===== config.mk =====
export PLATFORM = asap7
export DESIGN_NAME = led_sequencer
export DESIGN_NICKNAME = d
export VERILOG_FILES = /design/src/rtl/led_seq_pkg.sv /design/src/rtl/tick_prescaler.sv /design/src/rtl/led_sequencer.sv
export SDC_FILE = /design/constraint.sdc
export NUM_CORES = 1
export LEC_CHECK = 0
export ABC_AREA = 1
export BUFFER_PORTS_ARGS = -buffer_cell BUFx4_ASAP7_75t_R
export CAP_MARGIN = 10
export CELL_PAD_IN_SITES_DETAIL_PLACEMENT = 1
export CELL_PAD_IN_SITES_GLOBAL_PLACEMENT = 1
export CORE_ASPECT_RATIO = 0.9
export CORE_UTILIZATION = 30
export CORNER = BC
export DETAILED_ROUTE_END_ITERATION = 16
export GPL_ROUTABILITY_DRIVEN = 0
export PLACE_DENSITY = 0.65
export SETUP_SLACK_MARGIN = 2.0
export SYNTH_ARGS = -nofsm -noshare
export SYNTH_HDL_FRONTEND = slang
export SYNTH_SLANG_ARGS = --single-unit

===== constraint.sdc =====
# times in ps, capacitances in fF
create_clock -name clk -period 180 [get_ports clk]
set_input_delay 27 -clock clk [delete_from_list [all_inputs] [get_ports clk]]
set_output_delay 27 -clock clk [all_outputs]
set_load 1 [all_outputs]

===== src/rtl/led_seq_pkg.sv =====
// Shared encodings and seed helper for the LED sequencer and its later display stages.
package led_seq_pkg;

  typedef enum logic [1:0] {
    MODE_BLINK  = 2'd0,
    MODE_ROTATE = 2'd1,
    MODE_BOUNCE = 2'd2,
    MODE_COUNT  = 2'd3
  } mode_e;

  localparam logic DIR_LEFT  = 1'b0;
  localparam logic DIR_RIGHT = 1'b1;

  localparam int SEED_W = 32;

  // Single-lit patterns start at LED0; BLINK and COUNT start dark.
  function automatic logic [SEED_W-1:0] seed_of(input mode_e mode, input int width);
    logic [SEED_W-1:0] s;
    s = (mode == MODE_ROTATE || mode == MODE_BOUNCE) ? SEED_W'(1) : '0;
    return s & ((SEED_W'(1) << width) - SEED_W'(1));
  endfunction

endpackage


===== src/rtl/tick_prescaler.sv =====
// Divides an incoming tick strobe down to one step every STEP_DIV unpaused ticks.
module tick_prescaler #(
  parameter int STEP_DIV = 1,
  localparam int PW = $clog2(STEP_DIV) + 1
) (
  input  logic clk,
  input  logic rst_n,
  input  logic tick,
  input  logic hold,
  input  logic clear,
  output logic step
);

  logic [PW-1:0] presc_q, presc_d;
  logic          at_last;

  assign at_last = (presc_q == PW'(STEP_DIV - 1));
  assign step    = tick & ~hold & at_last;

  always_comb begin
    presc_d = presc_q;
    if (clear) begin
      presc_d = '0;
    end else if (tick && !hold) begin
      presc_d = at_last ? '0 : presc_q + 1'b1;
    end
  end

  always_ff @(posedge clk) begin
    if (!rst_n) begin
      presc_q <= '0;
    end else begin
      presc_q <= presc_d;
    end
  end

endmodule


===== src/rtl/led_sequencer.sv =====
// Steps one of four LED patterns per prescaled tick and flags each completed pattern cycle.
module led_sequencer
  import led_seq_pkg::*;
#(
  parameter int WIDTH    = 8,
  parameter int STEP_DIV = 1
) (
  input  logic             clk,
  input  logic             rst_n,
  input  logic             tick,
  input  logic [1:0]       mode,
  input  logic             mode_load,
  input  logic             pause,
  output logic [WIDTH-1:0] leds,
  output logic             wrap,
  output logic [1:0]       mode_q
);

  localparam logic [WIDTH-1:0] LED_ONE = WIDTH'(1);
  localparam logic [WIDTH-1:0] LED_MSB = {1'b1, {(WIDTH-1){1'b0}}};

  mode_e            mode_cur_q, mode_cur_d;
  logic [WIDTH-1:0] leds_q, leds_d;
  logic             dir_q, dir_d;
  logic             wrap_q, wrap_d;
  logic             step;

  tick_prescaler #(.STEP_DIV(STEP_DIV)) u_presc (
    .clk   (clk),
    .rst_n (rst_n),
    .tick  (tick),
    .hold  (pause),
    .clear (mode_load),
    .step  (step)
  );

  // mode_load outranks a coincident step, so the step is simply dropped.
  always_comb begin
    mode_cur_d = mode_cur_q;
    leds_d     = leds_q;
    dir_d      = dir_q;
    wrap_d     = 1'b0;
    if (mode_load) begin
      mode_cur_d = mode_e'(mode);
      leds_d     = WIDTH'(seed_of(mode_e'(mode), WIDTH));
      dir_d      = DIR_LEFT;
    end else if (step) begin
      case (mode_cur_q)
        MODE_BLINK: begin
          leds_d = {WIDTH{~leds_q[0]}};
          wrap_d = leds_q[0];
        end
        MODE_ROTATE: begin
          leds_d = {leds_q[WIDTH-2:0], leds_q[WIDTH-1]};
          wrap_d = (leds_q == LED_MSB);
        end
        MODE_BOUNCE: begin
          if (dir_q == DIR_LEFT) begin
            leds_d = leds_q << 1;
            if (leds_d == LED_MSB) dir_d = DIR_RIGHT;
          end else begin
            leds_d = leds_q >> 1;
            if (leds_d == LED_ONE) begin
              dir_d  = DIR_LEFT;
              wrap_d = 1'b1;
            end
          end
        end
        MODE_COUNT: begin
          leds_d = leds_q + 1'b1;
          wrap_d = &leds_q;
        end
      endcase
    end
  end

  always_ff @(posedge clk) begin
    if (!rst_n) begin
      mode_cur_q <= MODE_BLINK;
      leds_q     <= '0;
      dir_q      <= DIR_LEFT;
      wrap_q     <= 1'b0;
    end else begin
      mode_cur_q <= mode_cur_d;
      leds_q     <= leds_d;
      dir_q      <= dir_d;
      wrap_q     <= wrap_d;
    end
  end

  assign leds   = leds_q;
  assign wrap   = wrap_q;
  assign mode_q = mode_cur_q;

endmodule

## Word level (Yosys, flattened, before mapping)

Index checks and enable logic that the tools add are counted.

| cells by class | value |
|---|---|
| reduce and logical (&&, ||, !) cells | 9 |
| eq/ne operators | 8 |
| muxes and demuxes | 12 |
| add/subtract/negate cells | 2 |
| bitwise logic cells | 7 |

Operators by type and width:

| cell | number |
|---|---|
| $pmux 8 s4 | 1 |
| $mux 8 | 3 |
| $add 8x1->8 const B | 1 |
| $eq 8x8->1 const B | 1 |
| $reduce_and 8->1 | 1 |
| $eq 7x1->1 const B | 1 |
| $eq 7x7->1 const B | 1 |
| $mux 1 | 7 |
| $eq 2x2->1 const B | 3 |
| $not 1->1 | 5 |
| $eq 2x1->1 const B | 2 |
| $pmux 1 s4 | 1 |
| $reduce_or 3->1 | 1 |
| $and 1x1->1 | 2 |
| $logic_not 2->1 | 1 |
| $reduce_and 2->1 | 1 |
| $reduce_bool 2->1 | 1 |
| $reduce_or 2->1 | 1 |
| $add 1x1->1 const B | 1 |
| $logic_and 1x1->1 | 1 |
| $logic_not 1->1 | 1 |
| $logic_or 1x1->1 | 1 |

| storage, ports and cells | value |
|---|---|
| logic and storage cells | 43 |
| bits in registers | 13 |
| input bits | 7 |

## Logic depth before layout (Yosys ltp)

Gate-level depths: netlist (run 1).

| depth | value |
|---|---|
| depth after elaboration | 5 |
| gate-level depth with buffers | 8 |
| depth with buffers taken out | 7 |

## Hierarchy

From an unflattened synthesis (run 1), not the netlist that was laid out.

| second synthesis, totals | value |
|---|---|
| cell total of the unflattened synthesis | 148 |
| area total of the unflattened synthesis | 17.000 sq um |

Modules (own cells, without submodules):

| module | seq. area each (sq um) | times used | area an instance (sq um) | cells an instance |
|---|---|---|---|---|
| led_sequencer | 3.499 | 1 | 16.796 | 146 |
| tick_prescaler | 0.000 | 1 | 0.204 | 2 |

## Worst setup path before layout (run 1)

No wires, ideal clock.

| path | value |
|---|---|
| path type | register -> register |
| start point | reg leds_q[1] (netlist: leds[1]) |
| end point | reg leds_q[7] (netlist: leds[7]) |
| stages on the path, launching flop included | 8 |
| slack | 28.6 ps |
| clock period less this slack | 151.4 ps |
| arrival | 139.2 ps |
| setup time | 12.1 ps |
| required time | 167.9 ps |
| path through | DFFHQNx1 > NOR2x1 > NAND2x1 > NOR2x1 > NAND2x1 > AOI21x1 > OAI21x1 > AOI21x1 |

| on the way | value |
|---|---|
| word-level cells in the longest chain between the ends | 4 |

Ends and longest elaborated chain:

| element | line | text |
|---|---|---|
| from (decl) | led_sequencer.sv:23 | `logic [WIDTH-1:0] leds_q, leds_d;` |
| from (signal assigned) | led_sequencer.sv:85 | `leds_q <= leds_d;` |
| $add 8x1->8 | led_sequencer.sv:70 | `leds_d = leds_q + 1'b1;` |
| $pmux 8 s4 | led_sequencer.sv:48 | `case (mode_cur_q)` |
| $mux 8 | led_sequencer.sv:47 | `end else if (step) begin` |
| $mux 8 | led_sequencer.sv:43 | `if (mode_load) begin` |

Every way passes these cells. The select of a mux whose other input is x is not followed.
A chain may end at the register's enable or synchronous reset.

## Worst setup path after layout (run 1)

| path | value |
|---|---|
| start point | reg leds_q[6] (netlist: leds[6]) |
| end point | out leds[6] |

RTL lines:

| element | line | text |
|---|---|---|
| to (decl) | led_sequencer.sv:14 | `output logic [WIDTH-1:0] leds,` |

No word-level cell between the ends.

==> impl_results.rst, run 1 <==
.. list-table::
   :header-rows: 1

   * - Metric
     - Value
   * - Run status
     - complete, no violations
   * - Initial core utilization
     - 0.316
   * - Crit path DAT
     - 135 ps
   * - Maximum capacitance violations
     - 0
   * - Post-place instance area
     - 19.8 um2
   * - Main combinational cell family by area after synthesis
     - simple AND/OR/NAND/NOR gates
   * - Async set-reset flop share out of synthesis
     - 0
   * - Vias in the first global route
     - 1273
   * - Wire length of the first global-routing pass
     - just under 600 um
   * - Setup slack of the most critical reg-to-reg path
     - 20 ps
   * - Compound-cell area share of the yosys netlist
     - 0.297
   * - Internal power consumption
     - ~0.00019 W
   * - Clock network power share
     - 0.264
   * - Maximum number of pins on one net before global-route repair
     - 9
   * - Die Y-Extent
     - 9.08 um
   * - Distinct cells, synth
     - 30
   * - Sequential element share of the synthesized area
     - 0.209
   * - Register bit count reported by yosys
     - 12
   * - Iter 0 DRT Violations
     - 37
   * - Remaining global-route overflow
     - 0
   * - Library cell with the highest instance count after synthesis
     - NAND2x1_ASAP7_75t_R
   * - TritonRoute pass-1 iters
     - 3
   * - Post-cts hold buffer count
     - 0
   * - Final period demand of the worst path
     - 162 ps
   * - M3 usage
     - 0.106
   * - Final worst slack
     - 17.8 ps
   * - Synth area leaders
     - DFFHQNx1_ASAP7_75t_R, NAND2x1_ASAP7_75t_R, AOI21x1_ASAP7_75t_R
   * - Flop pwr share
     - 0.390
   * - TritonCTS clock tree
     - done
   * - Total net switching power
     - 0.0000971 W
   * - Number of setup buffers added after CTS
     - 0
   * - Data required, critical path
     - 153 ps
   * - M2 track demand over resource
     - 0.116
   * - Achievable frequency
     - 6160 MHz
   * - DRT antenna net count
     - 0
   * - Share of post-route cells with drive strength above 1
     - 0.360
   * - Wirelength per Cell
     - 1.64 um
   * - Number of CTS-inserted buffers
     - 3
   * - Critical setup path kind
     - reg -> out
   * - Hpwl dp
     - a little under 300 um
   * - Top FF cell, synth
     - DFFHQNx1_ASAP7_75t_R
   * - Switching Fraction
     - 0.343
   * - Total of endpoints with negative setup slack in the final report
     - 0
   * - Top post-synthesis cells by count
     - NAND2x1_ASAP7_75t_R, AOI21x1_ASAP7_75t_R, OAI21x1_ASAP7_75t_R, DFFHQNx1_ASAP7_75t_R
   * - Area fraction of the dominant cell type after synthesis
     - 0.209
   * - Synth warnings
     - 1
   * - Worst Setup SP
     - leds[6]
   * - Antenna diodes
     - 0
   * - Type of destination of the critical path
     - output port
   * - Comb power frac
     - 0.346
   * - Worst skew pair latency
     - about 31 ps
   * - Die W
     - 9.87 um
   * - Maximum number of buffers from clock root to sink
     - 2
   * - Clock H-tree levels
     - 1
   * - Per-cell via count in the routed design
     - 5.96
   * - Core region area
     - 52.9 um2
   * - Cell-by-cell listing of the critical path
     - INVx1 -> BUFx4
   * - Parity-gate share of the synthesized area counting xor and xnor cells
     - 0.0297
   * - Max-slew violation total from the final report
     - 0
   * - Area growth from synthesis to layout
     - 20.7%
   * - Total track usage
     - 0.0527
   * - Max Clock Skew
     - 2.11 ps
   * - Root buf cell
     - BUFx2_ASAP7_75t_R
   * - Maximum fanout encountered on the critical timing path
     - 8
   * - Number of nets in the finished design
     - 172
   * - Crit-path max cell delay
     - around 58 ps
   * - Fill cell count
     - 339
   * - Worst min-delay path category
     - in -> reg
   * - Post-Synthesis Cells
     - 142
   * - Avg Synthesized Cell Area
     - 0.118 um2
   * - Setup repair after global routing missed its margin
     - false
   * - Pwr Density
     - 14000 mW/mm2
   * - Post-synthesis net count
     - 149
   * - Critical Path Slowest Stage Cell
     - DFFHQNx1_ASAP7_75t_R
   * - Clock net sink count
     - 12
   * - Cell type with the highest aggregate area in the netlist
     - DFFHQNx1_ASAP7_75t_R
   * - Worst reg2reg path startpoint
     - leds[3]
   * - Post-route design area
     - 20.2 um2
   * - Final Hold Viols
     - 0
   * - Area of the die
     - 89.6 um2
   * - DRC violation count after routing
     - 0
   * - Slew of the pin with the lowest slew margin
     - 62.8 ps
   * - Total negative slack
     - 0 ps
   * - Pre-CTS setup slack
     - 21.4 ps
   * - Via count
     - 1275
   * - Final WL
     - 350 um
   * - M4 usage
     - 0.00903
   * - Layer carrying the most global-route usage
     - M2
   * - Adder and majority cell fraction of the synthesized area
     - 0
   * - Capture point of the worst path
     - leds[6]
   * - Worst IR Drop VDD
     - 0.00248 V
   * - Number of top-level design ports
     - 18
   * - Relative slew margins
     - 0.804
   * - Gates resized, CTS repair
     - 0
   * - Area of the mapped netlist
     - ~17 um2
   * - Std-Cell Rows
     - 25
   * - Synthesized-area fraction occupied by and/or/nand/nor cells
     - 0.358
   * - Critical path startpoint category
     - register
   * - Reg2reg path depth
     - 6
   * - Count of input and output buffers
     - 17
   * - Final clock period utilization by the worst path
     - 0.901
   * - Core occupancy in the finished layout
     - 0.382
   * - Clock-pin slew of the registers on the worst-case setup and hold paths
     - 18 ps
   * - Static leakage
     - between 10 and 15 nW
   * - Reg-to-reg critical path endpoint
     - leds[6]
[layout by cell type, fill, tap and decap left out]
| master | n |
|---|---|
| AND2x2_ASAP7_75t_R | 3 |
| AND3x1_ASAP7_75t_R | 6 |
| OAI21x1_ASAP7_75t_R | 14 |
| XOR2x1_ASAP7_75t_R | 1 |
| BUFx4f_ASAP7_75t_R | 1 |
| BUFx2_ASAP7_75t_R | 3 |
| OA21x2_ASAP7_75t_R | 10 |
| OR5x1_ASAP7_75t_R | 1 |
| AND2x4_ASAP7_75t_R | 1 |
| AND4x1_ASAP7_75t_R | 1 |
| INVx2_ASAP7_75t_R | 4 |
| NOR3x1_ASAP7_75t_R | 2 |
| XNOR2x2_ASAP7_75t_R | 1 |
| NAND3x1_ASAP7_75t_R | 2 |
| AOI21x1_ASAP7_75t_R | 16 |
| NOR2x1_ASAP7_75t_R | 10 |
| INVx5_ASAP7_75t_R | 2 |
| NOR2x2_ASAP7_75t_R | 3 |
| INVx1_ASAP7_75t_R | 8 |
| INVx4_ASAP7_75t_R | 3 |
| BUFx3_ASAP7_75t_R | 5 |
| DFFHQNx1_ASAP7_75t_R | 12 |
| NAND2x1_ASAP7_75t_R | 24 |
| BUFx6f_ASAP7_75t_R | 1 |
| NAND2x2_ASAP7_75t_R | 2 |
| XOR2x2_ASAP7_75t_R | 1 |
| OR4x1_ASAP7_75t_R | 3 |
| AO21x1_ASAP7_75t_R | 5 |
| INVx3_ASAP7_75t_R | 1 |
| BUFx4_ASAP7_75t_R | 17 |
| AND2x6_ASAP7_75t_R | 1 |
[through the flow]
| step | hold WS, ps | cells | power [W] |
|---|---|---|---|
| after floorplan | 32.0 | 142 | 0.000193 |
| after global placement | 50.7 | 210 | 0.000213 |
| after detailed placement | 50.8 | 210 | 0.000213 |
| after CTS | 14.4 | 214 | 0.000285 |
| after global routing | 13.7 | 214 | 0.000292 |
| final | 15.5 | 214 | 0.000283 |
[power by group through the flow]
stage          logic (W)  clock network (W)  registers [W]
2_1_floorplan  0.0000807                  0       0.000113
3_3_place_gp   0.0000986                  0       0.000114
3_5_place_dp   0.0000987                  0       0.000114
4_1_cts        0.0000990          0.0000759       0.000110
5_1_grt         0.000103          0.0000786       0.000111
6_report       0.0000981          0.0000747       0.000110
[critical path, delay by kind of cell (launching register included)]
| kind | cells | cell delay, ps |
|---|---|---|
| buf+inv | 2 | 46 |
| flops | 1 | 58 |
[worst min-delay path by stage]
stage / depth (start not counted) / slack [ps] / start / to
final: 2 / 15 / mode[1] / mode_q[1]
after global routing: 2 / 14 / mode[1] / mode_q[1]
after CTS: 2 / 14 / mode[1] / mode_q[1]
after detailed placement: 2 / 51 / mode[1] / mode_q[1]
after global placement: 2 / 51 / mode[1] / mode_q[1]
after floorplan: 2 / 32 / rst_n / dir_q
[cells by family after synthesis]
family	after synthesis
and+or+nand+nor	59
buffers and inverters	23
AOI/OAI and AO/OA	45
xor gates and xnor gates	3
DFF	12
[final cells by class]
| cell class | instances | area [um2] | area share |
|---|---|---|---|
| flip-flops and latches | 12 | 3.50 | 0.174 |
| clock buffers | 4 | 0.335 | 0.0166 |
| multi-input cells | 107 | 11.4 | 0.567 |
| well taps | 50 | 1.46 | 0.0723 |
| inverters | 18 | 1.12 | 0.0557 |
| repair buffers | 23 | 2.32 | 0.115 |
[state kept, by name, indices dropped and copies added (netlist names)]
| register | flops |
|---|---|
| leds | 8 |
| wrap | 1 |
| dir_q | 1 |
| mode_q | 2 |
[layer usage]
metal / vias up / wire [um]
M4: 16 / 21
M5: 0 / 18
M3: 46 / 163
M6: 0 / 0
M1: 511 / -
M2: 702 / 147
M7: - / 0
No activity file was read; power rests on OpenSTA's default activity.
==> inputs of run 2 (changes only) <==
- CORE_ASPECT_RATIO: 0.9 -> not set
==> impl_results.rst, run 2 (synthesized netlist as in run 1, its figures left out) <==
.. list-table::
   :header-rows: 1

   * - Metric
     - Value
   * - Per-cell via count in the routed design
     - 5.88 (was 5.96)
   * - Wire length of the first global-routing pass
     - 608 um (was 585 um)
   * - Leading cell types in the layout, fill and taps excluded
     - NAND2x1_ASAP7_75t_R, BUFx4_ASAP7_75t_R, AOI21x1_ASAP7_75t_R, OAI21x1_ASAP7_75t_R, DFFHQNx1_ASAP7_75t_R (unchanged)
   * - Number of top-level design ports
     - 18 (unchanged)
   * - Post-place instance area
     - 19.9 um2 (was 19.8 um2)
   * - Final period demand of the worst path
     - 162 ps (about the same)
   * - Count of input and output buffers
     - 17 (unchanged)
   * - Die W
     - 9.46 um (was 9.87 um)
   * - Critical path startpoint category
     - register (unchanged)
   * - Achievable frequency
     - 6160 MHz (about the same)
   * - Maximum number of pins on one net before global-route repair
     - 9 (unchanged)
   * - Gates resized, CTS repair
     - 0 (unchanged)
   * - Static leakage
     - 12.3 nW (was 12.4 nW)
   * - Pwr Density
     - 13300 mW/mm2 (was 14000 mW/mm2)
   * - Crit path DAT
     - 135 ps (about the same)
   * - Clock-pin slew of the registers on the worst-case setup and hold paths
     - 17 ps (was 18 ps)
   * - Share of post-route cells with drive strength above 1
     - 0.352 (was 0.360)
   * - Worst skew pair latency
     - 31 ps (about the same)
   * - M4 wirelength from detailed routing
     - 20 um (was 21 um)
   * - Core region area
     - 53.9 um2 (was 52.9 um2)
   * - Vias in the first global route
     - 1291 (was 1273)
   * - Wirelength per Cell
     - 1.74 um (was 1.64 um)
   * - Relative slew margins
     - 0.802 (was 0.804)
   * - DRC violation count after routing
     - 0 (unchanged)
   * - Hpwl dp
     - 299 um (was 293 um)
   * - Commonest non-fill, non-tap cell in the layout
     - NAND2x1_ASAP7_75t_R (unchanged)
   * - Total of endpoints with negative setup slack in the final report
     - 0 (unchanged)
   * - Maximum number of buffers from clock root to sink
     - 2 (unchanged)
   * - Number of flip-flops under the largest register name
     - 8 (unchanged)
   * - Root buf cell
     - BUFx2_ASAP7_75t_R (unchanged)
   * - Area growth from synthesis to layout
     - 20.2% (was 20.7%)
   * - Crit-path max cell delay
     - 58 ps (about the same)
   * - Total negative slack
     - 0 ps (unchanged)
   * - Number of nets in the finished design
     - 171 (was 172)
   * - Iter 0 DRT Violations
     - 6 (was 37)
   * - Buffer and inverter count on the worst path
     - 2 (unchanged)
   * - Worst min-delay path category
     - in -> reg (unchanged)
   * - Wire length the detailed router placed on M2
     - 154 um (was 147 um)
   * - Number of setup buffers added after CTS
     - 0 (unchanged)
   * - Post-cts hold buffer count
     - 0 (unchanged)
   * - Maximum fanout encountered on the critical timing path
     - 8 (unchanged)
   * - Final Hold Viols
     - 0 (unchanged)
   * - Std-Cell Rows
     - 27 (was 25)
   * - Remaining global-route overflow
     - 0 (unchanged)
   * - Routed length on M3
     - 188 um (was 163 um)
   * - Initial core utilization
     - 0.310 (was 0.316)
   * - Run status
     - complete, no violations (unchanged)
   * - Critical setup path kind
     - reg -> out (unchanged)
   * - Hold Crit Start
     - mode[0] (was mode[1])
   * - Maximum capacitance violations
     - 0 (unchanged)
   * - Die Y-Extent
     - 9.46 um (was 9.08 um)
   * - Antenna diodes
     - 0 (unchanged)
   * - Critical Path Slowest Stage Cell
     - DFFHQNx1_ASAP7_75t_R (unchanged)
   * - TritonCTS clock tree
     - done (unchanged)
   * - Data required, critical path
     - 153 ps (about the same)
   * - Total track usage
     - 0.0550 (was 0.0527)
   * - Via count
     - 1269 (was 1275)
   * - Max Clock Skew
     - 1.68 ps (was 2.11 ps)
   * - Largest delay contributor family on the critical path
     - flip-flops (unchanged)
   * - Clock H-tree levels
     - 1 (unchanged)
   * - Fill cell count
     - 353 (was 339)
   * - Worst Setup SP
     - leds[6] (unchanged)
   * - Final WL
     - 375 um (was 350 um)
   * - Number of CTS-inserted buffers
     - 3 (unchanged)
   * - Post-route design area
     - 20.1 um2 (was 20.2 um2)
   * - Final clock period utilization by the worst path
     - 0.902 (was 0.901)
   * - Type of destination of the critical path
     - output port (unchanged)
   * - Slew of the pin with the lowest slew margin
     - 63.5 ps (was 62.8 ps)
   * - Setup repair after global routing missed its margin
     - false (unchanged)
   * - Core occupancy in the finished layout
     - 0.372 (was 0.382)
   * - Max-slew violation total from the final report
     - 0 (unchanged)
   * - Worst IR Drop VDD
     - 0.00253 V (was 0.00248 V)
   * - TritonRoute pass-1 iters
     - 3 (unchanged)
   * - Clock net sink count
     - 12 (unchanged)
   * - Area of the die
     - 89.5 um2 (was 89.6 um2)
   * - DRT antenna net count
     - 0 (unchanged)
   * - Worst reg2reg path startpoint
     - leds[3] (unchanged)
   * - Cell-by-cell listing of the critical path
     - INVx1 -> BUFx4 (unchanged)
run 2: changes by cell type in the layout (fill, tap and decap cells not counted):
cell                previous run  this run
BUFx3_ASAP7_75t_R              5         4
BUFx4f_ASAP7_75t_R             1         0
run 2: metal layers:
metal	up-vias	part of all wire	track usage
M1	507	-	-
M7	-	0	0
M6	0	0	0
M5	0	0.032	0.0169
M2	701	0.41	0.121
M4	15	0.053	0.0162
M3	46	0.50	0.111
run 2: where the power goes:
part | leakage, nW | internal [W] | switching [W] | total (W)
logic | 10.2 | 0.0000445 | 0.0000534 | 0.0000979
registers | 1.96 | 0.000105 | 0.00000545 | 0.000111
clock network | 0.130 | 0.0000226 | 0.0000349 | 0.0000576
total | 12.3 | 0.000172 | 0.0000938 | 0.000266
run 2: area by class of cell:
cell class              instances  area, um2  share of cell area
inverters                      18       1.12              0.0559
clock buffers                   3      0.219              0.0109
flip-flops and latches         12       3.50               0.174
repair buffers                 22       2.23               0.111
well taps                      54       1.57              0.0784
multi-input cells             107       11.4               0.569
run 2: path summary, 6_finish.rpt:
path              slack (ps)        end  cells after the start
setup / recovery          18    leds[6]                      2
setup reg to reg          20    leds[6]                      6
hold / removal            16  mode_q[0]                      2
hold reg to reg           52      dir_q                      2
run 2: through the flow:
step / setup slack, ps / cells / total power (W) / hold WS, ps
floorplan: 28.6 / 142 / 0.000193 / 32.0
global placement: 20.4 / 213 / 0.000212 / 50.3
detailed placement: 19.9 / 213 / 0.000213 / 50.5
CTS: 16.6 / 216 / 0.000269 / 15.0
global route: 10.9 / 216 / 0.000276 / 14.0
finish: 17.6 / 216 / 0.000266 / 15.9
==> inputs of run 3 (changes only) <==
- REMOVE_ABC_BUFFERS: not set -> 1
- clock period: 180 -> 200 ps (I/O delays scaled with it)
==> impl_results.rst, run 3 (synthesized netlist as in run 1, its figures left out) <==
.. list-table::
   :header-rows: 1

   * - Metric
     - Value
   * - Number of instances on the worst hold path
     - 2 (unchanged)
   * - Post-route design area
     - 19.8 um2 (was 20.1 um2)
   * - Area of all sequential standard cells
     - 3.50 um2 (unchanged)
   * - DRC violation count after routing
     - 0 (unchanged)
   * - Achievable frequency
     - 5800 MHz
   * - Final clock period utilization by the worst path
     - 0.862
   * - Max Clock Skew
     - 1.64 ps (was 1.68 ps)
   * - Vias in the first global route
     - 1247 (was 1291)
   * - Clock-pin slew of the registers on the worst-case setup and hold paths
     - 17 ps (about the same)
   * - Worst IR Drop VDD
     - 0.00193 V (was 0.00253 V)
   * - Crit-path max cell delay
     - 72 ps (was 58 ps)
   * - Antenna diodes
     - 0 (unchanged)
   * - TritonCTS clock tree
     - done (unchanged)
   * - Initial core utilization
     - 0.310 (unchanged)
   * - Crit path DAT
     - 194 ps (was 135 ps)
   * - Setup slack of the most critical reg-to-reg path
     - 28 ps (was 20 ps)
   * - Number of setup buffers added after CTS
     - 0 (unchanged)
   * - Data required, critical path
     - 222 ps (was 153 ps)
   * - Area of the die
     - 89.5 um2 (unchanged)
   * - Number of CTS-inserted buffers
     - 3 (unchanged)
   * - Number of flip-flops under the largest register name
     - 8 (unchanged)
   * - Commonest non-fill, non-tap cell in the layout
     - NAND2x1_ASAP7_75t_R (unchanged)
   * - Maximum number of pins on one net before global-route repair
     - 10 (was 9)
   * - Type of destination of the critical path
     - register (was output port)
   * - Clock H-tree levels
     - 1 (unchanged)
   * - Fill cell count
     - 345 (was 353)
   * - Critical Path Slowest Stage Cell
     - DFFHQNx1_ASAP7_75t_R (unchanged)
   * - Share of post-route cells with drive strength above 1
     - 0.344 (was 0.352)
   * - Pre-CTS setup slack
     - 25.6 ps (was 19.9 ps)
   * - Pwr Density
     - 12000 mW/mm2 (was 13300 mW/mm2)
   * - Final period demand of the worst path
     - between 150 and 200 ps
   * - Max-slew violation total from the final report
     - 0 (unchanged)
   * - Reg2reg path depth
     - 6 (unchanged)
   * - Maximum fanout encountered on the critical timing path
     - 6 (was 8)
   * - Leading cell types in the layout, fill and taps excluded
     - NAND2x1_ASAP7_75t_R, BUFx4_ASAP7_75t_R, AOI21x1_ASAP7_75t_R, OAI21x1_ASAP7_75t_R, DFFHQNx1_ASAP7_75t_R (unchanged)
   * - Count of input and output buffers
     - 17 (unchanged)
   * - Std-Cell Rows
     - 27 (unchanged)
   * - Critical setup path kind
     - reg -> reg (was reg -> out)
   * - Area of combinational cells with multiple inputs
     - 11.4 um2 (unchanged)
   * - Worst slack on hold paths
     - 18.9 ps (was 15.9 ps)
   * - Worst reg2reg path startpoint
     - mode_q[0] (was leds[3])
   * - Maximum capacitance violations
     - 0 (unchanged)
   * - Largest delay contributor family on the critical path
     - flip-flops (unchanged)
   * - Maximum number of buffers from clock root to sink
     - 2 (unchanged)
   * - Number of top-level design ports
     - 18 (unchanged)
   * - Wirelength per Cell
     - 1.69 um (was 1.74 um)
   * - Most common cell on crit path
     - NAND2x1_ASAP7_75t_R
   * - Critical path startpoint category
     - register (unchanged)
   * - Buffer and inverter count on the worst path
     - 0 (was 2)
   * - Remaining global-route overflow
     - 0 (unchanged)
   * - Cell-by-cell listing of the critical path
     - XOR2x1 -> AND2x4 -> NAND2x1 -> NAND2x1 -> OAI21x1 -> AOI21x1 (was INVx1 -> BUFx4)
   * - Hpwl dp
     - 291 um (was 299 um)
   * - Run status
     - complete, no violations (unchanged)
   * - Wire length of the first global-routing pass
     - 604 um (was 608 um)
   * - Gates resized, CTS repair
     - 0 (unchanged)
   * - Relative slew margins
     - 0.750 (was 0.802)
   * - Static leakage
     - 12.0 nW (was 12.3 nW)
   * - Worst skew pair latency
     - 31 ps (about the same)
   * - Area growth from synthesis to layout
     - 18.8% (was 20.2%)
   * - Per-cell via count in the routed design
     - 5.73 (was 5.88)
   * - Worst min-delay path category
     - in -> reg (unchanged)
   * - Post-cts hold buffer count
     - 0 (unchanged)
   * - Root buf cell
     - BUFx2_ASAP7_75t_R (unchanged)
   * - Total negative slack
     - 0 ps (unchanged)
   * - Die W
     - 9.46 um (unchanged)
   * - Slew of the pin with the lowest slew margin
     - 79.8 ps (was 63.5 ps)
   * - Final WL
     - 361 um (was 375 um)
   * - Final worst slack
     - 27.6 ps (was 17.6 ps)
   * - Reg-to-reg critical path endpoint
     - leds[4] (was leds[6])
   * - DRT antenna net count
     - 0 (unchanged)
   * - Hold EP
     - mode_q[0] (unchanged)
   * - Iter 0 DRT Violations
     - 8 (was 6)
   * - Total track usage
     - 0.0541 (was 0.0550)
   * - TritonRoute pass-1 iters
     - 2 (was 3)
   * - Setup repair after global routing missed its margin
     - false (unchanged)
   * - Post-place instance area
     - 19.6 um2 (was 19.9 um2)
   * - Clock net sink count
     - 12 (unchanged)
   * - Number of nets in the finished design
     - 169 (was 171)
   * - Via count
     - 1226 (was 1269)
   * - Final Hold Viols
     - 0 (unchanged)
   * - Core region area
     - 53.9 um2 (unchanged)
   * - Total of endpoints with negative setup slack in the final report
     - 0 (unchanged)
   * - Hold Crit Start
     - mode[0] (unchanged)
   * - Die Y-Extent
     - 9.46 um (unchanged)
==> run 3: cell types whose count changed in the layout (fill, tap and decap cells not counted) <==
cell	change
BUFx3_ASAP7_75t_R	-1
BUFx6f_ASAP7_75t_R	-1
==> run 3: worst register-to-register path: cells and delay by family, from the launching register on <==
family / cells / stage delay, ps
flops: 1 / 72
simple gates: 3 / 41
xor+xnor: 1 / 33
compound gates: 2 / 18
==> run 3: through the flow <==
step | std cells | total power (W) | util
floorplan | 137 | 0.000170 | -
global placement | 211 | 0.000189 | 0.364
detailed placement | 211 | 0.000190 | 0.364
CTS | 214 | 0.000241 | 0.368
global route | 214 | 0.000247 | 0.368
finish | 214 | 0.000238 | 0.368
==> run 3: per-layer routing <==
| metal | wire length, um | vias up | track usage |
|---|---|---|---|
| M7 | 0 | - | 0 |
| M6 | 0 | 0 | 0 |
| M5 | 7 | 0 | 0.0140 |
| M4 | 22 | 10 | 0.0157 |
| M3 | 177 | 39 | 0.109 |
| M2 | 153 | 673 | 0.122 |
| M1 | - | 504 | - |
==> run 3: how the worst max path moves through the flow <==
stage,start,endpoint,depth (start not counted)
floorplan,mode_q[1],leds[4],7
detailed placement,mode_q[0],leds[7],5
global placement,mode_q[0],leds[5],6
global route,mode_q[0],leds[4],6
finish,mode_q[0],leds[4],6
CTS,mode_q[0],mode_q[0],2
==> run 3: where the power goes <==
group / switching [W] / internal, W / total (W)
logic: 0.0000448 / 0.0000389 / 0.0000838
registers: 0.00000720 / 0.0000946 / 0.000102
clock network: 0.0000324 / 0.0000204 / 0.0000528
total: 0.0000844 / 0.000154 / 0.000238
==> run 3: final cells by class <==
type,count,share of cell area
clock buffers,3,0.0110
inverters,18,0.0566
multi-input cells,107,0.576
flip-flops and latches,12,0.176
well taps,54,0.0794
repair buffers,20,0.101
